The PDK used here is ASAP7 with modified .lib files: the timing, capacitance and power values were changed, while the .lef, .gds and wire RC files are unchanged. All results below are for the modified .lib, and differ from what the original PDK gives.

File: src/rtl/reg_write_arbiter.sv
// reg_write_arbiter
//   Shares one register write port among three requesters with round-robin
//   arbitration. A requester is eligible when its Req bit is high and it was
//   not acknowledged in the same cycle. The winner is acknowledged one cycle
//   later, and its address and data are registered onto the write port.
//   Writes to address 0 are acknowledged normally but are never enabled.
//
// Ports
//   clk           rising-edge clock
//   rst           asynchronous active-low reset
//   Req[2:0]      per-requester write request
//   Req_AddrN     requester N target address
//   Req_DataN     requester N write data
//   Ack[2:0]      one-hot, single-cycle acknowledge to the winner
//   Wr_En         write enable; low for no grant or for address 0
//   Wr_Addr       registered write address (holds when there is no grant)
//   Wr_Data       registered write data (holds when there is no grant)
//   Conflict_Cnt  saturating count of cycles with two or more eligible
`timescale 1ns/1ps
module reg_write_arbiter #(
  parameter int BIT_WIDTH  = 32,
  parameter int ADDR_WIDTH = 5
) (
  input  logic                  clk,
  input  logic                  rst,
  input  logic [2:0]            Req,
  input  logic [ADDR_WIDTH-1:0] Req_Addr0,
  input  logic [ADDR_WIDTH-1:0] Req_Addr1,
  input  logic [ADDR_WIDTH-1:0] Req_Addr2,
  input  logic [BIT_WIDTH-1:0]  Req_Data0,
  input  logic [BIT_WIDTH-1:0]  Req_Data1,
  input  logic [BIT_WIDTH-1:0]  Req_Data2,
  output logic [2:0]            Ack,
  output logic                  Wr_En,
  output logic [ADDR_WIDTH-1:0] Wr_Addr,
  output logic [BIT_WIDTH-1:0]  Wr_Data,
  output logic [15:0]           Conflict_Cnt
);

  logic [1:0]            last;
  logic [2:0]            elig;
  logic [1:0]            start;
  logic [1:0]            cand;
  logic [1:0]            win;
  logic                  found;
  logic                  multi;
  logic [2:0]            win_oh;
  logic [ADDR_WIDTH-1:0] sel_addr;
  logic [BIT_WIDTH-1:0]  sel_data;

  // A requester acknowledged this cycle sits out this cycle's arbitration.
  // Its Req is still high because it only drops after it sees Ack.
  assign elig  = Req & ~Ack;
  assign multi = (elig[0] & elig[1]) | (elig[0] & elig[2]) | (elig[1] & elig[2]);

  // Round-robin search that starts one index past the last winner.
  always_comb begin
    case (last)
      2'd0:    start = 2'd1;
      2'd1:    start = 2'd2;
      default: start = 2'd0;
    endcase
    found = 1'b0;
    win   = last;
    cand  = start;
    for (int k = 0; k < 3; k++) begin
      if (!found && elig[cand]) begin
        found = 1'b1;
        win   = cand;
      end
      cand = (cand == 2'd2) ? 2'd0 : cand + 2'd1;
    end
  end

  always_comb begin
    case (win)
      2'd0: begin
        win_oh   = 3'b001;
        sel_addr = Req_Addr0;
        sel_data = Req_Data0;
      end
      2'd1: begin
        win_oh   = 3'b010;
        sel_addr = Req_Addr1;
        sel_data = Req_Data1;
      end
      default: begin
        win_oh   = 3'b100;
        sel_addr = Req_Addr2;
        sel_data = Req_Data2;
      end
    endcase
  end

  always_ff @(posedge clk or negedge rst) begin
    if (!rst) begin
      Ack          <= 3'b000;
      Wr_En        <= 1'b0;
      Wr_Addr      <= '0;
      Wr_Data      <= '0;
      Conflict_Cnt <= 16'h0000;
      last         <= 2'd2;  // gives requester 0 first priority after reset
    end else begin
      Ack   <= found ? win_oh : 3'b000;
      Wr_En <= found && (sel_addr != '0);
      if (found) begin
        Wr_Addr <= sel_addr;
        Wr_Data <= sel_data;
        last    <= win;
      end
      if (multi && (Conflict_Cnt != 16'hFFFF))
        Conflict_Cnt <= Conflict_Cnt + 16'd1;
    end
  end

endmodule

File: config.mk
export PLATFORM = asap7
export DESIGN_NAME = reg_write_arbiter
export DESIGN_NICKNAME = d
export VERILOG_FILES = /design/src/rtl/reg_write_arbiter.sv
export SDC_FILE = /design/constraint.sdc
export NUM_CORES = 1
export LEC_CHECK = 0
export BUFFER_PORTS_ARGS = -buffer_cell BUFx2_ASAP7_75t_R
export CAP_MARGIN = 20
export CORE_MARGIN = 1.5
export CORE_UTILIZATION = 25
export CORNER = TC
export DETAILED_ROUTE_END_ITERATION = 10
export MAX_ROUTING_LAYER = M5
export PLACE_DENSITY = 0.59
export SLEW_MARGIN = 10
export SYNTH_ARGS = -nofsm -noshare
export SYNTH_HDL_FRONTEND = slang
export SYNTH_SLANG_ARGS = --single-unit
export TC_NLDM_LIB_FILES = /design/modified/asap7sc7p5t_AO_RVT_TT_nldm_211120.lib /design/modified/asap7sc7p5t_INVBUF_RVT_TT_nldm_220122.lib /design/modified/asap7sc7p5t_OA_RVT_TT_nldm_211120.lib /design/modified/asap7sc7p5t_SIMPLE_RVT_TT_nldm_211120.lib /design/modified/asap7sc7p5t_SEQ_RVT_TT_nldm_220123.lib
File: constraint.sdc
# times in ps, capacitances in fF
create_clock -name clk -period 750 [get_ports clk]
set_clock_uncertainty 10 [all_clocks]
set_input_delay 37.5 -clock clk [delete_from_list [all_inputs] [get_ports clk]]
set_output_delay 37.5 -clock clk [all_outputs]
set_load 5 [all_outputs]
File: asap7_excerpts/config.mk
# From asap7/config.mk (excerpt)
# The design's config.mk overrides what is set with ?=.
export DONT_USE_CELLS          = *x1p*_ASAP7* *xp*_ASAP7*
export DONT_USE_CELLS          += SDF* ICG*
export MIN_ROUTING_LAYER       ?= M2
export MIN_CLK_ROUTING_LAYER   ?= M4
export MAX_ROUTING_LAYER       ?= M7
File: asap7_excerpts/tech.lef
# From asap7/lef/asap7_tech_1x_201209.lef (excerpt)
LAYER M1
  TYPE ROUTING ;
  DIRECTION VERTICAL ;
  PITCH 0.036 ;
  WIDTH 0.018 ;
END M1
LAYER M2
  TYPE ROUTING ;
  DIRECTION HORIZONTAL ;
  WIDTH 0.018 ;
  PITCH 0.045 0.036 ;
END M2
LAYER M3
  TYPE ROUTING ;
  DIRECTION VERTICAL ;
  PITCH 0.036 ;
  WIDTH 0.018 ;
END M3
LAYER M4
  TYPE ROUTING ;
  DIRECTION HORIZONTAL ;
  PITCH 0.048 ;
  WIDTH 0.024 ;
END M4
LAYER M5
  TYPE ROUTING ;
  DIRECTION VERTICAL ;
  PITCH 0.048 ;
  WIDTH 0.024 ;
END M5
LAYER M6
  TYPE ROUTING ;
  DIRECTION HORIZONTAL ;
  PITCH 0.064 ;
  WIDTH 0.032 ;
END M6
LAYER M7
  TYPE ROUTING ;
  DIRECTION VERTICAL ;
  PITCH 0.064 ;
  WIDTH 0.032 ;
  TYPE ROUTING ;
  DIRECTION VERTICAL ;
END M7
# From asap7/lef/asap7sc7p5t_28_R_1x_220121a.lef (excerpt)
SITE asap7sc7p5t
  CLASS CORE ;
  SIZE 0.054 BY 0.270 ;
END asap7sc7p5t
File: asap7_excerpts/setRC.tcl
# From asap7/setRC.tcl (excerpt)
# Resistance in kohm and capacitance in fF, per um of wire. Final timing uses extracted values instead.
set_layer_rc -layer M2 -resistance 4.62311E-02 -capacitance 1.84542E-01
set_layer_rc -layer M3 -resistance 3.63251E-02 -capacitance 1.53955E-01
set_layer_rc -layer M4 -resistance 2.03083E-02 -capacitance 1.89434E-01
set_layer_rc -layer M5 -resistance 1.93005E-02 -capacitance 1.71593E-01
set_layer_rc -layer M6 -resistance 1.18619E-02 -capacitance 1.76146E-01
set_layer_rc -layer M7 -resistance 1.25311E-02 -capacitance 1.47030E-01
set_wire_rc -signal -resistance 3.23151E-02 -capacitance 1.73323E-01
set_wire_rc -clock -resistance 5.13971E-02 -capacitance 1.44549E-01
File: asap7_excerpts/modified/cells.lib
/* modified .lib: these are not the original PDK's values */
/* An excerpt, not the whole library; the values are the modified ones that the flow read. Cells:
   for some kinds of gate, the type with the most instances after synthesis of run 1. Some cells of
   the worst setup path after layout of run 1 are included. Delay tables are given for some arcs of
   that path, cut to the rows and columns near its slews and loads. Of an arc's conditions, only
   those that set its delay on the path are kept. The other tables are samples, cut to their first
   index points. Units and nominal conditions, the same in each file, are given once. Everything
   else is left out. */
/* /design/modified/asap7sc7p5t_AO_RVT_TT_nldm_211120.lib (modified) */
library (asap7sc7p5t_AO_RVT_TT_nldm_211120) {
  delay_model : table_lookup;
  capacitive_load_unit (1,ff);
  leakage_power_unit : "1pW";
  time_unit : "1ps";
  voltage_unit : "1V";
  input_threshold_pct_fall : 50;
  input_threshold_pct_rise : 50;
  nom_voltage : 0.7;
  output_threshold_pct_fall : 50;
  output_threshold_pct_rise : 50;
  slew_lower_threshold_pct_fall : 10;
  slew_lower_threshold_pct_rise : 10;
  slew_upper_threshold_pct_fall : 90;
  slew_upper_threshold_pct_rise : 90;
  lu_table_template (delay_template_7x7_x1) {
    variable_1 : input_net_transition;
    variable_2 : total_output_net_capacitance;
  }
  power_lut_template (power_template_7x7_x1) {
    variable_1 : input_transition_time;
    variable_2 : total_output_net_capacitance;
  }
  cell (AO21x1_ASAP7_75t_R) {
    area : 0.08748;
    leakage_power () {
      value : 226.893;
    }
    pin (Y) {
      direction : output;
      function : "(A1 * A2) + (B)";
      max_capacitance : 46.08;
      internal_power () {
        related_pin : "B";
        when : "(!A1 * !A2)";
        rise_power (power_template_7x7_x1) {
          index_1 ("5, 10");
          index_2 ("0.72, 1.44");
          values ( \
            "0.068729, 0.0714857", \
            "0.0659002, 0.0685012" \
          );
        }
      }
    }
    pin (A1) {
      direction : input;
      capacitance : 0.378097;
      rise_capacitance : 0.378097;
      fall_capacitance : 0.372286;
    }
    pin (A2) {
      direction : input;
      capacitance : 0.387614;
      rise_capacitance : 0.387614;
      fall_capacitance : 0.387335;
    }
    pin (B) {
      direction : input;
      capacitance : 0.388101;
      rise_capacitance : 0.383867;
      fall_capacitance : 0.388101;
    }
  }
  cell (AO221x1_ASAP7_75t_R) {
    area : 0.1458;
    pin (Y) {
      direction : output;
      function : "(A1 * A2) + (B1 * B2) + (C)";
      max_capacitance : 46.08;
      timing () {
        related_pin : "C";
        timing_sense : positive_unate;
        timing_type : combinational;
        when : "(A1 * !A2 * !B1 * !B2)";
        cell_rise (delay_template_7x7_x1) {
          index_1 ("40, 80, 160, 320");
          index_2 ("0.72, 1.44");
          values ( \
            "28.2291, 31.4827", \
            "35.8546, 39.2389", \
            "46.1246, 49.7368", \
            "59.5622, 63.71" \
          );
        }
      }
    }
    pin (A1) {
      direction : input;
      capacitance : 0.320899;
      rise_capacitance : 0.316146;
      fall_capacitance : 0.320899;
    }
    pin (A2) {
      direction : input;
      capacitance : 0.297572;
      rise_capacitance : 0.296067;
      fall_capacitance : 0.297572;
    }
    pin (B1) {
      direction : input;
      capacitance : 0.352128;
      rise_capacitance : 0.351999;
      fall_capacitance : 0.352128;
    }
    pin (B2) {
      direction : input;
      capacitance : 0.329769;
      rise_capacitance : 0.329769;
      fall_capacitance : 0.325995;
    }
    pin (C) {
      direction : input;
      capacitance : 0.327527;
      rise_capacitance : 0.323171;
      fall_capacitance : 0.327527;
    }
  }
}
/* /design/modified/asap7sc7p5t_INVBUF_RVT_TT_nldm_220122.lib (modified) */
library (asap7sc7p5t_INVBUF_RVT_TT_nldm_211120) {
  lu_table_template (delay_template_7x7_x1) {
    variable_1 : input_net_transition;
    variable_2 : total_output_net_capacitance;
  }
  cell (BUFx6f_ASAP7_75t_R) {
    area : 0.1458;
    leakage_power () {
      value : 683.484;
    }
    pin (Y) {
      direction : output;
      function : "A";
      max_capacitance : 184.32;
      timing () {
        related_pin : "A";
        timing_sense : positive_unate;
        timing_type : combinational;
        cell_rise (delay_template_7x7_x1) {
          index_1 ("5, 10, 20");
          index_2 ("2.88, 5.76");
          values ( \
            "16.1578, 18.8214", \
            "18.0619, 20.72", \
            "21.6981, 24.3454" \
          );
        }
      }
    }
    pin (A) {
      direction : input;
      capacitance : 0.854038;
      rise_capacitance : 0.8532;
      fall_capacitance : 0.854038;
    }
  }
  cell (INVx1_ASAP7_75t_R) {
    area : 0.04374;
    leakage_power () {
      value : 56.2747;
    }
    pin (Y) {
      direction : output;
      function : "!A";
      max_capacitance : 46.08;
    }
    pin (A) {
      direction : input;
      capacitance : 0.632327;
      rise_capacitance : 0.632327;
      fall_capacitance : 0.63204;
    }
  }
  cell (INVx2_ASAP7_75t_R) {
    area : 0.05832;
    pin (Y) {
      direction : output;
      function : "!A";
      max_capacitance : 92.16;
      timing () {
        related_pin : "A";
        timing_sense : negative_unate;
        timing_type : combinational;
        cell_rise (delay_template_7x7_x1) {
          index_1 ("40, 80, 160");
          index_2 ("23.04, 46.08, 92.16");
          values ( \
            "68.3972, 118.338, 218.693", \
            "85.2259, 135.153, 235.268", \
            "116.279, 169.118, 268.16" \
          );
        }
      }
    }
    pin (A) {
      direction : input;
      capacitance : 1.21667;
      rise_capacitance : 1.21667;
      fall_capacitance : 1.21544;
    }
  }
}
/* /design/modified/asap7sc7p5t_OA_RVT_TT_nldm_211120.lib (modified) */
library (asap7sc7p5t_OA_RVT_TT_nldm_211120) {
  lu_table_template (delay_template_7x7_x1) {
    variable_1 : input_net_transition;
    variable_2 : total_output_net_capacitance;
  }
  power_lut_template (power_template_7x7_x1) {
    variable_1 : input_transition_time;
    variable_2 : total_output_net_capacitance;
  }
  cell (OA211x2_ASAP7_75t_R) {
    area : 0.11664;
    leakage_power () {
      value : 340.659;
    }
    pin (Y) {
      direction : output;
      function : "(A1 * B * C) + (A2 * B * C)";
      max_capacitance : 92.16;
      internal_power () {
        related_pin : "C";
        when : "(!A1 * A2 * B)";
        rise_power (power_template_7x7_x1) {
          index_1 ("5, 10");
          index_2 ("1.44, 2.88");
          values ( \
            "0.189749, 0.195982", \
            "0.187762, 0.194135" \
          );
        }
      }
    }
    pin (A1) {
      direction : input;
      capacitance : 0.497854;
      rise_capacitance : 0.492785;
      fall_capacitance : 0.497854;
    }
    pin (A2) {
      direction : input;
      capacitance : 0.527246;
      rise_capacitance : 0.526984;
      fall_capacitance : 0.527246;
    }
    pin (B) {
      direction : input;
      capacitance : 0.401688;
      rise_capacitance : 0.401688;
      fall_capacitance : 0.3953;
    }
    pin (C) {
      direction : input;
      capacitance : 0.412543;
      rise_capacitance : 0.412543;
      fall_capacitance : 0.403773;
    }
  }
  cell (OA21x2_ASAP7_75t_R) {
    area : 0.10206;
    pin (Y) {
      direction : output;
      function : "(A1 * B) + (A2 * B)";
      max_capacitance : 92.16;
      timing () {
        related_pin : "B";
        timing_sense : positive_unate;
        timing_type : combinational;
        when : "(A1 * !A2)";
        cell_fall (delay_template_7x7_x1) {
          index_1 ("5, 10, 20");
          index_2 ("11.52, 23.04");
          values ( \
            "28.7697, 44.3842", \
            "30.3232, 45.9307", \
            "33.275, 48.9097" \
          );
        }
      }
    }
    pin (A1) {
      direction : input;
      capacitance : 0.565778;
      rise_capacitance : 0.558088;
      fall_capacitance : 0.565778;
    }
    pin (A2) {
      direction : input;
      capacitance : 0.596589;
      rise_capacitance : 0.595602;
      fall_capacitance : 0.596589;
    }
    pin (B) {
      direction : input;
      capacitance : 0.584107;
      rise_capacitance : 0.584107;
      fall_capacitance : 0.576413;
    }
  }
}
/* /design/modified/asap7sc7p5t_SIMPLE_RVT_TT_nldm_211120.lib (modified) */
library (asap7sc7p5t_SIMPLE_RVT_TT_nldm_211120) {
  lu_table_template (delay_template_7x7_x1) {
    variable_1 : input_net_transition;
    variable_2 : total_output_net_capacitance;
  }
  cell (AND2x2_ASAP7_75t_R) {
    area : 0.08748;
    leakage_power () {
      value : 305.563;
    }
    pin (Y) {
      direction : output;
      function : "(A * B)";
      max_capacitance : 92.16;
      timing () {
        related_pin : "A";
        timing_sense : positive_unate;
        timing_type : combinational;
        cell_fall (delay_template_7x7_x1) {
          index_1 ("20, 40");
          index_2 ("23.04, 46.08, 92.16");
          values ( \
            "72.4382, 115.966, 202.876", \
            "80.3331, 123.872, 210.789" \
          );
        }
      }
    }
    pin (A) {
      direction : input;
      capacitance : 0.449493;
      rise_capacitance : 0.449493;
      fall_capacitance : 0.437196;
    }
    pin (B) {
      direction : input;
      capacitance : 0.489479;
      rise_capacitance : 0.489203;
      fall_capacitance : 0.489479;
    }
  }
  cell (MAJx2_ASAP7_75t_R) {
    area : 0.13122;
    leakage_power () {
      value : 314.626;
    }
    pin (Y) {
      direction : output;
      function : "(A * B) + (A * C) + (B * C)";
      max_capacitance : 92.16;
      timing () {
        related_pin : "A";
        timing_sense : positive_unate;
        timing_type : combinational;
        cell_rise (delay_template_7x7_x1) {
          index_1 ("5, 10, 20");
          index_2 ("1.44, 2.88, 5.76");
          values ( \
            "13.52, 15.9191, 19.9926", \
            "14.4404, 16.8347, 20.9079", \
            "16.4585, 18.8434, 22.9162" \
          );
        }
      }
    }
    pin (A) {
      direction : input;
      capacitance : 0.466142;
      rise_capacitance : 0.465858;
      fall_capacitance : 0.466142;
    }
    pin (B) {
      direction : input;
      capacitance : 0.879614;
      rise_capacitance : 0.872641;
      fall_capacitance : 0.879614;
    }
    pin (C) {
      direction : input;
      capacitance : 0.748028;
      rise_capacitance : 0.748028;
      fall_capacitance : 0.747379;
    }
  }
  cell (NAND2x1_ASAP7_75t_R) {
    area : 0.08748;
    leakage_power () {
      value : 102.184;
    }
    pin (Y) {
      direction : output;
      function : "(!A) + (!B)";
      max_capacitance : 46.08;
      timing () {
        related_pin : "A";
        timing_sense : negative_unate;
        timing_type : combinational;
        cell_rise (delay_template_7x7_x1) {
          index_1 ("5, 10");
          index_2 ("0.72, 1.44, 2.88");
          values ( \
            "9.6507, 12.4074, 17.7842", \
            "11.246, 14.0932, 19.4521" \
          );
        }
      }
    }
    pin (A) {
      direction : input;
      capacitance : 0.881263;
      rise_capacitance : 0.881263;
      fall_capacitance : 0.849034;
    }
    pin (B) {
      direction : input;
      capacitance : 0.881395;
      rise_capacitance : 0.88007;
      fall_capacitance : 0.881395;
    }
  }
  cell (NOR3x1_ASAP7_75t_R) {
    area : 0.16038;
    leakage_power () {
      value : 121.792;
    }
    pin (Y) {
      direction : output;
      function : "(!A * !B * !C)";
      max_capacitance : 46.08;
      timing () {
        related_pin : "A";
        timing_sense : negative_unate;
        timing_type : combinational;
        cell_rise (delay_template_7x7_x1) {
          index_1 ("5, 10");
          index_2 ("0.72, 1.44, 2.88");
          values ( \
            "7.33068, 9.72088, 14.3638", \
            "8.40808, 10.8646, 15.473" \
          );
        }
      }
    }
    pin (A) {
      direction : input;
      capacitance : 1.03951;
      rise_capacitance : 1.03951;
      fall_capacitance : 1.03708;
    }
    pin (B) {
      direction : input;
      capacitance : 1.00979;
      rise_capacitance : 0.969306;
      fall_capacitance : 1.00979;
    }
    pin (C) {
      direction : input;
      capacitance : 0.975808;
      rise_capacitance : 0.931055;
      fall_capacitance : 0.975808;
    }
  }
  cell (OR2x2_ASAP7_75t_R) {
    area : 0.08748;
    leakage_power () {
      value : 180.223;
    }
    pin (Y) {
      direction : output;
      function : "(A) + (B)";
      max_capacitance : 92.16;
    }
    pin (A) {
      direction : input;
      capacitance : 0.344568;
      rise_capacitance : 0.336911;
      fall_capacitance : 0.344568;
    }
    pin (B) {
      direction : input;
      capacitance : 0.35412;
      rise_capacitance : 0.35412;
      fall_capacitance : 0.3533;
    }
  }
  cell (OR3x1_ASAP7_75t_R) {
    area : 0.08748;
    pin (Y) {
      direction : output;
      function : "(A) + (B) + (C)";
      max_capacitance : 46.08;
      timing () {
        related_pin : "B";
        timing_sense : positive_unate;
        timing_type : combinational;
        cell_fall (delay_template_7x7_x1) {
          index_1 ("40, 80, 160, 320");
          index_2 ("0.72, 1.44");
          values ( \
            "23.0402, 25.4002", \
            "27.4242, 29.9047", \
            "33.9332, 36.5853", \
            "44.0572, 46.911" \
          );
        }
      }
    }
    pin (A) {
      direction : input;
      capacitance : 0.402226;
      rise_capacitance : 0.402226;
      fall_capacitance : 0.4008;
    }
    pin (B) {
      direction : input;
      capacitance : 0.376082;
      rise_capacitance : 0.368385;
      fall_capacitance : 0.376082;
    }
    pin (C) {
      direction : input;
      capacitance : 0.376277;
      rise_capacitance : 0.367862;
      fall_capacitance : 0.376277;
    }
  }
  cell (TIEHIx1_ASAP7_75t_R) {
    area : 0.04374;
    leakage_power () {
      value : 0.929443;
    }
    pin (H) {
      direction : output;
      function : "1";
    }
  }
  cell (XNOR2x2_ASAP7_75t_R) {
    area : 0.16038;
    leakage_power () {
      value : 267.287;
    }
    pin (Y) {
      direction : output;
      function : "(A * B) + (!A * !B)";
      max_capacitance : 92.16;
      timing () {
        related_pin : "A";
        timing_sense : positive_unate;
        timing_type : combinational;
        when : "B";
        cell_rise (delay_template_7x7_x1) {
          index_1 ("5, 10");
          index_2 ("1.44, 2.88");
          values ( \
            "23.6847, 27.6819", \
            "24.9335, 28.9302" \
          );
        }
      }
    }
    pin (A) {
      direction : input;
      capacitance : 0.904569;
      rise_capacitance : 0.900605;
      fall_capacitance : 0.904569;
    }
    pin (B) {
      direction : input;
      capacitance : 0.874524;
      rise_capacitance : 0.874524;
      fall_capacitance : 0.777266;
    }
  }
}
/* /design/modified/asap7sc7p5t_SEQ_RVT_TT_nldm_220123.lib (modified) */
library (asap7sc7p5t_SEQ_RVT_TT_nldm_220123) {
  lu_table_template (delay_template_7x7) {
    variable_1 : input_net_transition;
    variable_2 : total_output_net_capacitance;
  }
  power_lut_template (passive_power_template_7x1) {
    variable_1 : input_transition_time;
  }
  cell (DFFASRHQNx1_ASAP7_75t_R) {
    area : 0.37908;
    leakage_power () {
      value : 556.911;
    }
    pin (QN) {
      direction : output;
      function : "IQN";
      max_capacitance : 46.08;
      timing () {
        related_pin : "CLK";
        timing_sense : non_unate;
        timing_type : rising_edge;
        cell_fall (delay_template_7x7) {
          index_1 ("20, 40, 80");
          index_2 ("1.44, 2.88, 5.76");
          values ( \
            "61.3204, 70.137, 83.1656", \
            "66.8154, 75.6347, 88.6671", \
            "74.7871, 83.6089, 96.6449" \
          );
        }
      }
    }
    pin (CLK) {
      direction : input;
      capacitance : 0.490673;
      rise_capacitance : 0.490673;
      fall_capacitance : 0.488762;
      internal_power () {
        when : "(!D * !RESETN * !SETN * !QN)";
        rise_power (passive_power_template_7x1) {
          index_1 ("5, 10");
          values ( \
            "0.173559, 0.17167" \
          );
        }
      }
    }
    pin (D) {
      direction : input;
      capacitance : 0.59538;
      rise_capacitance : 0.59538;
      fall_capacitance : 0.59228;
    }
    pin (RESETN) {
      direction : input;
      capacitance : 0.784177;
      rise_capacitance : 0.784177;
      fall_capacitance : 0.781563;
    }
    pin (SETN) {
      direction : input;
      capacitance : 1.14422;
      rise_capacitance : 1.14187;
      fall_capacitance : 1.14422;
    }
    ff (IQN,IQNN) {
      clear : "!SETN";
      clocked_on : "CLK";
      next_state : "!D";
      preset : "!RESETN";
    }
  }
}
# results with the modified .lib
[The excerpt's cells in the synthesized netlist of run 1]
Instances and area
  AO21x1: number 69, total area 6.036 µm²
  OA211x2: number 65, total area 7.582 µm²
  DFFASRHQNx1: number 59, total area 22.366 µm²
  INVx1: number 57, total area 2.493 µm²
  OR2x2: number 36, total area 3.149 µm²
  BUFx6f: number 30, total area 4.374 µm²
  AND2x2: number 15, total area 1.312 µm²
  OR3x1: number 12, total area 1.050 µm²
  NAND2x1: number 10, total area 0.875 µm²
  XNOR2x2: number 8, total area 1.283 µm²
  AO221x1: number 4, total area 0.583 µm²
  OA21x2: number 3, total area 0.306 µm²
  NOR3x1: number 2, total area 0.321 µm²
  MAJx2: number 2, total area 0.262 µm²
  INVx2: number 1, total area 0.058 µm²
  TIEHIx1: number 1, total area 0.044 µm²
  types not in the excerpt (15): number 61, total area 5.978 µm²
  all cells: number 435, total area 58.072 µm²

[Worst setup path after layout of run 1, arc by arc]
Loads are pin plus wire capacitance. Wire resistance can move a delay away from a plain table lookup.
Start of the path
  path type: flip-flop to flip-flop
  launch clock arrival: 67.0 ps
Arcs
  DFFASRHQNx1: arc CLK->QN, transitions rise->fall, wire delay to the input 0.0 ps, input slew 24.9 ps, load capacitance 2.22 fF, arc delay 67.3 ps, arrival at the output 134.3 ps
  AND2x2: arc A->Y, transitions fall->fall, wire delay to the input 0.1 ps, input slew 33.0 ps, load capacitance 26.51 fF, arc delay 80.4 ps, arrival at the output 214.9 ps
  OR3x1: arc B->Y, transitions fall->fall, wire delay to the input 3.9 ps, input slew 119.5 ps, load capacitance 0.65 fF, arc delay 30.4 ps, arrival at the output 249.2 ps
  OA21x2: arc B->Y, transitions fall->fall, wire delay to the input 0.0 ps, input slew 8.9 ps, load capacitance 20.83 fF, arc delay 39.0 ps, arrival at the output 288.3 ps
  INVx2: arc A->Y, transitions fall->rise, wire delay to the input 6.9 ps, input slew 72.5 ps, load capacitance 27.39 fF, arc delay 87.7 ps, arrival at the output 382.8 ps
  AO221x1: arc C->Y, transitions rise->rise, wire delay to the input 4.6 ps, input slew 150.7 ps, load capacitance 1.20 fF, arc delay 47.3 ps, arrival at the output 434.7 ps
  AO22x1: arc A1->Y, transitions rise->rise, wire delay to the input 0.0 ps, input slew 20.1 ps, load capacitance 1.31 fF, arc delay 27.5 ps, arrival at the output 462.2 ps
  OA31x2: arc A3->Y, transitions rise->rise, wire delay to the input 0.1 ps, input slew 17.4 ps, load capacitance 0.83 fF, arc delay 22.4 ps, arrival at the output 484.7 ps
End of the path
  arrival: 484.8 ps
  required time: 792.4 ps
  setup slack: 307.7 ps

# results with the modified .lib
==> results of run 1 <==
[metrics by stage]
stage,area (sq um),setup slack (ps),total power [mW],std cells
final,72.2,308,0.582,738
after floorplan,60.6,469,0.522,493
after CTS,72.0,301,0.590,735
after global placement,69.5,311,0.507,714
after detailed placement,69.5,305,0.509,714
after global routing,72.2,277,0.612,738
[state kept, by name (all words and copies together), names as in the netlist]
signal	count
Wr_Data	32
Wr_Addr	5
Conflict_Cnt	16
last	2
Ack	3
Wr_En	1
[routing by layer]
metal  part of all wire  up-vias  wire length, um
M7                    0        -                0
M3                 0.43      306              678
M5                0.072        0              114
M4                 0.10      103              157
M6                    0        0                0
M2                 0.40     2409              624
M1                    -     1761                -
[report_power, final]
part           switching [mW]  leakage [nW]  internal (mW)  total [mW]
clock                  0.0393          4.49         0.0401      0.0794
combinational           0.214          63.1          0.168       0.382
sequential             0.0204          20.2          0.100       0.121
total                   0.274          87.8          0.308       0.582
[kinds of logic (layout without fill, tap and decap cells)]
logic type | Yosys count | in the layout | synth area share
AOI/OAI and AO/OA | 155 | 155 | 0.282
buffers and inverters | 123 | 256 | 0.168
and+or+nand+nor | 87 | 87 | 0.138
DFF | 59 | 59 | 0.385
xor gates and xnor gates | 8 | 8 | 0.0221
adders and majority gates | 2 | 2 | 0.00452
other | 1 | 59 | 0.000753
[final cells by class]
cell class / instances / area share
multi-input combinational: 252 / 0.359
tie: 59 / 0.0357
clock inverter: 4 / 0.00505
sequential: 59 / 0.310
timing repair buffer: 182 / 0.186
tap: 112 / 0.0452
inverter: 58 / 0.0353
clock buffer: 12 / 0.0244
[final timing paths]
kind,depth (start not counted),from,to,slack (ps)
min in group asynchronous,4,rst,Conflict_Cnt[11],12
min,4,Req_Addr1[2],Wr_Addr[2],6
max in group asynchronous,4,rst,last[1],637
max reg2reg,7,Ack[0],Wr_En,308
max,7,Ack[0],Wr_En,308
min reg2reg,1,Conflict_Cnt[15],Conflict_Cnt[15],44
[placed cells by master, fill, tap and decap left out, types with 2 or more instances in the layout]
cell	count
BUFx4	9
BUFx2	180
TIEHIx1	59
NAND2x1	10
OR5x1	2
INVx5	2
OAI21x1	9
OR2x2	36
BUFx16f	2
BUFx6f	2
AND2x2	15
DFFASRHQNx1	59
OR4x1	3
OA21x2	3
NOR3x1	2
AO21x1	69
INVx1	57
AND3x1	3
OR3x1	12
OA211x2	65
OA31x2	2
XNOR2x2	8
AO221x1	4
MAJx2	2
[timing repair]
| item | in CTS | in global routing |
|---|---|---|
| hold buffers | 5 | 3 |
| hold endpoints to repair | 62 | 5 |
| endpoints found under the setup margin | 0 | 0 |
[worst reg2reg max path: stages, from the launching register on]
cell and delay [ps]:
DFFASRHQNx1 67, AND2x2 81, OR3x1 34, OA21x2 39, INVx2 95, AO221x1 52, AO22x1 28, OA31x2 23
==> results.md, run 1 <==
- Status: completed
- Async set-or-reset flop fraction in the synthesized netlist: 1.00
- Synth warn: 1
- Max Freq: 2260 MHz
- Setup crit end kind: register
- Initial Utilization: 0.252
- CTS Buffer Depth: 2
- DRT iter0 DRCs: 103
- Routed Wire Length: 1570 um
- Row cnt: 56
- Antenna viol nets, final: 0
- Crit Path Max Fanout: 41
- Via/cell ratio: 6.20
- Hold violation count in the final report: 0
- PD cells: 8060 nW/um^2
- Slew margin rel.: 0.389
- Global-route wire length before repair: 2330 um
- Crit-path slowest cell: INVx2
- Synth unique cells: 31
- Worst path required time: 792 ps
- Number of buffers created by CTS: 9
- FF+latch count, synth: 59
- Die width: 18.2 um
- Fill cells: 1159
- Gr usage total: 0.0729
- GRT M3 Usage: 0.100
- Count leader, synth: AO21x1
- I/O pin cnt: 173
- Pre-antenna DRT Iters: 3
- Post-layout util: 0.314
- DR WL/cell: 2.13 um
- Std-Cell Core Area: 230 sq um
- Storage cell area: 22.4 sq um
- WP buf/inv: 1
- # diodes: 0
- Delay-heaviest family, CP: compound AO/OA/AOI/OAI gates
- Post-cts resize count: 0
- Die Footprint: 333 sq um
- CTS Sinks: 59
- Static Leak: 87.8 nW
- VDD IR-drop max: 2090 uV
- Vias in the first global route: 4322
- Final Max Slew Viols: 0
- Routing usage on M2: 0.119
- Maxcap violations: 0
- CP Class: reg -> reg
- Worst skew pair latency: 68 ps
- CTS tree: done
- CTS H-tree lvls: 3
- Pin count of the biggest net entering global routing: 60
- Min Clock Period, post-route: 442 ps
- Crit-path cells: AND2x2, OR3x1, OA21x2, INVx2, AO221x1, AO22x1, OA31x2
- Worst-Margin Slew: 196 ps
- Gpl congestion: 0.548
- M4 Track Usage GR: 0.0286
- Nets: 737
- GRT busiest layer: M2
- Synth cell count leaders: AO21x1, OA211x2, DFFASRHQNx1
- Main area contributors after synthesis: DFFASRHQNx1, OA211x2, AO21x1
- Critical Path Start Type: register
- Setup_tns: 0 ps
- CP Data Arrival Time: 485 ps
- Postcts setup bufs: 0
- Final Cycle Share: 0.590
- DRC: 0
- Post-synth top flop: DFFASRHQNx1
- Largest area contributor in the synthesized netlist: DFFASRHQNx1
- Multi-input logic area: 25.9 sq um
- Grt ovf: 0
- Fin Hold WS: 5.93 ps
- Final setup viols: 0
- Post-synth top area share: 0.385
- P&R area growth vs syn: 24.4%
- Unrepaired setup endpoints after global routing: false
- CTS root buffer: BUFx4
- CP max stage delay: 88 ps
- Die Ht: 18.2 um
- Total number of vias: 4579
- Seq/Total Area, Yosys: 0.385
- CTS clk-pin slew, worst paths: 26 ps
- Hpwl dp: 1200 um
- Share of layout cells above drive strength 1: 0.534
- Syn Inst Count: 435
- Synthesized area per cell: 0.133 sq um
- Netlist Area Pre-Place: 58.1 sq um
- Hold Crit Class: in -> reg
- I/O Buffers: 172
(Power assumes the default switching activity.)
==> inputs of run 2 (changes only) <==
- clock period: 750 -> 420 ps (I/O delays scaled with it)
# results with the modified .lib
==> run 2 against run 1 <==
Net effect: the run now ends with hold timing unresolved; global-route usage up 0.31 points; sequential power up 78%; design area up 5.4%; routed wire length up 4.3%; clock-buffer cell count up 3; first-iteration DRC count up 5.8%; via count up 4.6%; sequential share of layout area down 1.6 points; worst hold slack worse by 7.0 ps; largest power group unchanged.
==> results.md, run 2 (synthesized netlist as in run 1, its figures left out) <==
- Status: complete, but fails checks
- Failing checks: hold timing
- DP Area: 70.5 sq um (+1.5%)
- Storage cell area: 22.4 sq um (unchanged)
- Nets: 781 (+6.0%)
- Maxcap violations: 0 (unchanged)
- DRT iter0 DRCs: 109 (+5.8%)
- CTS H-tree lvls: 3 (unchanged)
- CP Class: reg -> reg
- Worst path required time: 458 ps (-334 ps)
- CTS Sinks: 59 (unchanged)
- Static Leak: 95.8 nW (+9.1%)
- # diodes: 0 (unchanged)
- Final instance area: 76.1 sq um (+5.4%)
- Initial Utilization: 0.252 (unchanged)
- CTS root buffer: BUFx4
- Unrepaired setup endpoints after global routing: false
- Final setup viols: 0 (unchanged)
- Worst-Margin Slew: 214 ps (+18.1 ps)
- Grt ovf: 0 (unchanged)
- Hpwl dp: 1270 um (+5.3%)
- Row cnt: 56 (unchanged)
- NetSw: 0.489 mW (+79%)
- Hold violation count in the final report: 2 (+2)
- CTS tree: done
- I/O pin cnt: 173 (unchanged)
- I/O Buffers: 172 (unchanged)
- Critical Path Start Type: register
- Crit Path Max Fanout: 24 (-41%)
- Final worst slack: 107 ps (-201 ps)
- Routed Wire Length: 1640 um (+4.3%)
- Setup_tns: 0 ps (unchanged)
- Fill cells: 1167 (+0.69%)
- Pre-antenna DRT Iters: 3 (unchanged)
- CTS clk-pin slew, worst paths: 22 ps (-4 ps)
- Pin count of the biggest net entering global routing: 40 (-33%)
- Commonest non-fill, non-tap cell in the layout: BUFx2
- Post-cts resize count: 0 (unchanged)
- Min Clock Period, post-route: 313 ps (-129 ps)
- Via/cell ratio: 6.13 (-1.1%)
- Net Sw Frac: 0.452 (-0.0183)
- Most frequent cells in the layout: BUFx2, AO21x1, OA211x2
- Placed Cells: 721 (+0.98%)
- DRC: 0 (unchanged)
- Postcts setup bufs: 0 (unchanged)
- Antenna viol nets, final: 0 (unchanged)
- Die Ht: 18.2 um (unchanged)
- Fin cells: 781 (+5.8%)
- Std-Cell Core Area: 230 sq um (unchanged)
- Total number of vias: 4791 (+4.6%)
- Comb power frac: 0.662 (+0.005)
- Multi-input logic area: 25.9 sq um (unchanged)
- Slew margin rel.: 0.332 (-0.0567)
- Clock share of power: 0.139 (+0.003)
- Final Cycle Share: 0.746 (+0.156)
- Max Freq: 3190 MHz (+41%)
- Final Max Slew Viols: 0 (unchanged)
- Setup slack at placement: 114 ps (-191 ps)
- Largest registers: Wr_Data x32, Conflict_Cnt x16, Wr_Addr x5
- Fin Hold WS: -1.11 ps (-7.04 ps)
- CTS Buffer Depth: 2 (unchanged)
- Hold Crit Class: in -> async
- Gpl congestion: 0.578 (+5.3%)
- Cell Int Power: 0.592 mW (+92%)
- Number of flip-flops in the largest register: 32 (unchanged)
- Global-route wire length before repair: 2450 um (+5.1%)
- Die width: 18.2 um (unchanged)
- Seq pwr share: 0.199 (-0.008)
- Setup crit end kind: register
- Share of layout cells above drive strength 1: 0.564 (+0.0300)
- Worst skew pair latency: 66 ps (-2 ps)
- P&R area growth vs syn: 31.1%
- Top reg by flops: Wr_Data
- Post-layout util: 0.331 (+0.0170)
- Number of buffers created by CTS: 9 (unchanged)
- PD cells: 14200 nW/um^2 (+76%)
- Vias in the first global route: 4646 (+7.5%)
- CP Data Arrival Time: 352 ps (-133 ps)
- DR WL/cell: 2.10 um (-1.4%)
- Gr usage total: 0.0760 (+0.00310)
- Die Footprint: 333 sq um (unchanged)
- VDD IR-drop max: 3830 uV (+83%)
[run 2: changes by cell type in the layout (fill, tap and decap cells not counted), sizes merged]
cell	delta
BUF	+47
INV	-4
[run 2: area by class of cell]
class,instances,share of cell area
clock buffers,15,0.0304
inverters,58,0.0335
multi-input cells,252,0.340
flip-flops and latches,59,0.294
well taps,112,0.0429
tie cells,59,0.0339
repair buffers,226,0.225
[run 2: through the flow]
stage / total power [mW] / hold slack, ps
floorplan: 0.932 / -14.9
global placement: 0.928 / 45.1
detailed placement: 0.929 / 45.8
CTS: 1.09 / 0.00655
global route: 1.14 / 0.259
finish: 1.08 / -1.11
[run 2: timing repair]
item,4_1_cts,5_1_grt
endpoints found under the hold margin,71,4
setup endpoints to repair,0,0
hold buffers,41,4
[run 2: path summary, 6_finish.rpt]
kind,from,end,slack [ps],cells past startpoint
worst max register to register,Ack[0],Wr_Data[30],107,7
worst min-delay path,rst,Conflict_Cnt[12],-1,2
worst min register to register,Conflict_Cnt[15],Conflict_Cnt[15],46,1
max in group asynchronous,rst,Conflict_Cnt[7],278,3
worst max-delay path,Ack[0],Wr_Data[30],107,7
min in group clk,Req_Data1[20],Wr_Data[20],5,4
[run 2: worst max-delay path: stages (launching register included)]
cell and delay [ps]:
DFFASRHQNx1 66, AND2x2 51, OR3x1 24, OA21x2 16, INVx2 31, BUFx6f 38
OA211x2 30, AO21x1 15
[run 2: power groups by stage]
stage / combinational (mW) / clock [mW] / sequential [mW]
finish: 0.715 / 0.150 / 0.215
global route: 0.756 / 0.160 / 0.220
CTS: 0.724 / 0.154 / 0.216
detailed placement: 0.710 / 0 / 0.219
global placement: 0.710 / 0 / 0.218
floorplan: 0.718 / 0 / 0.214
[run 2: routing by layer]
metal  GRT usage  vias up  wire [um]
M1             -     1848          -
M2         0.128     2535        664
M3         0.108      310        733
M4        0.0251       98        134
M5        0.0266        0        109
M6             -        0          0
M7             -        -          0
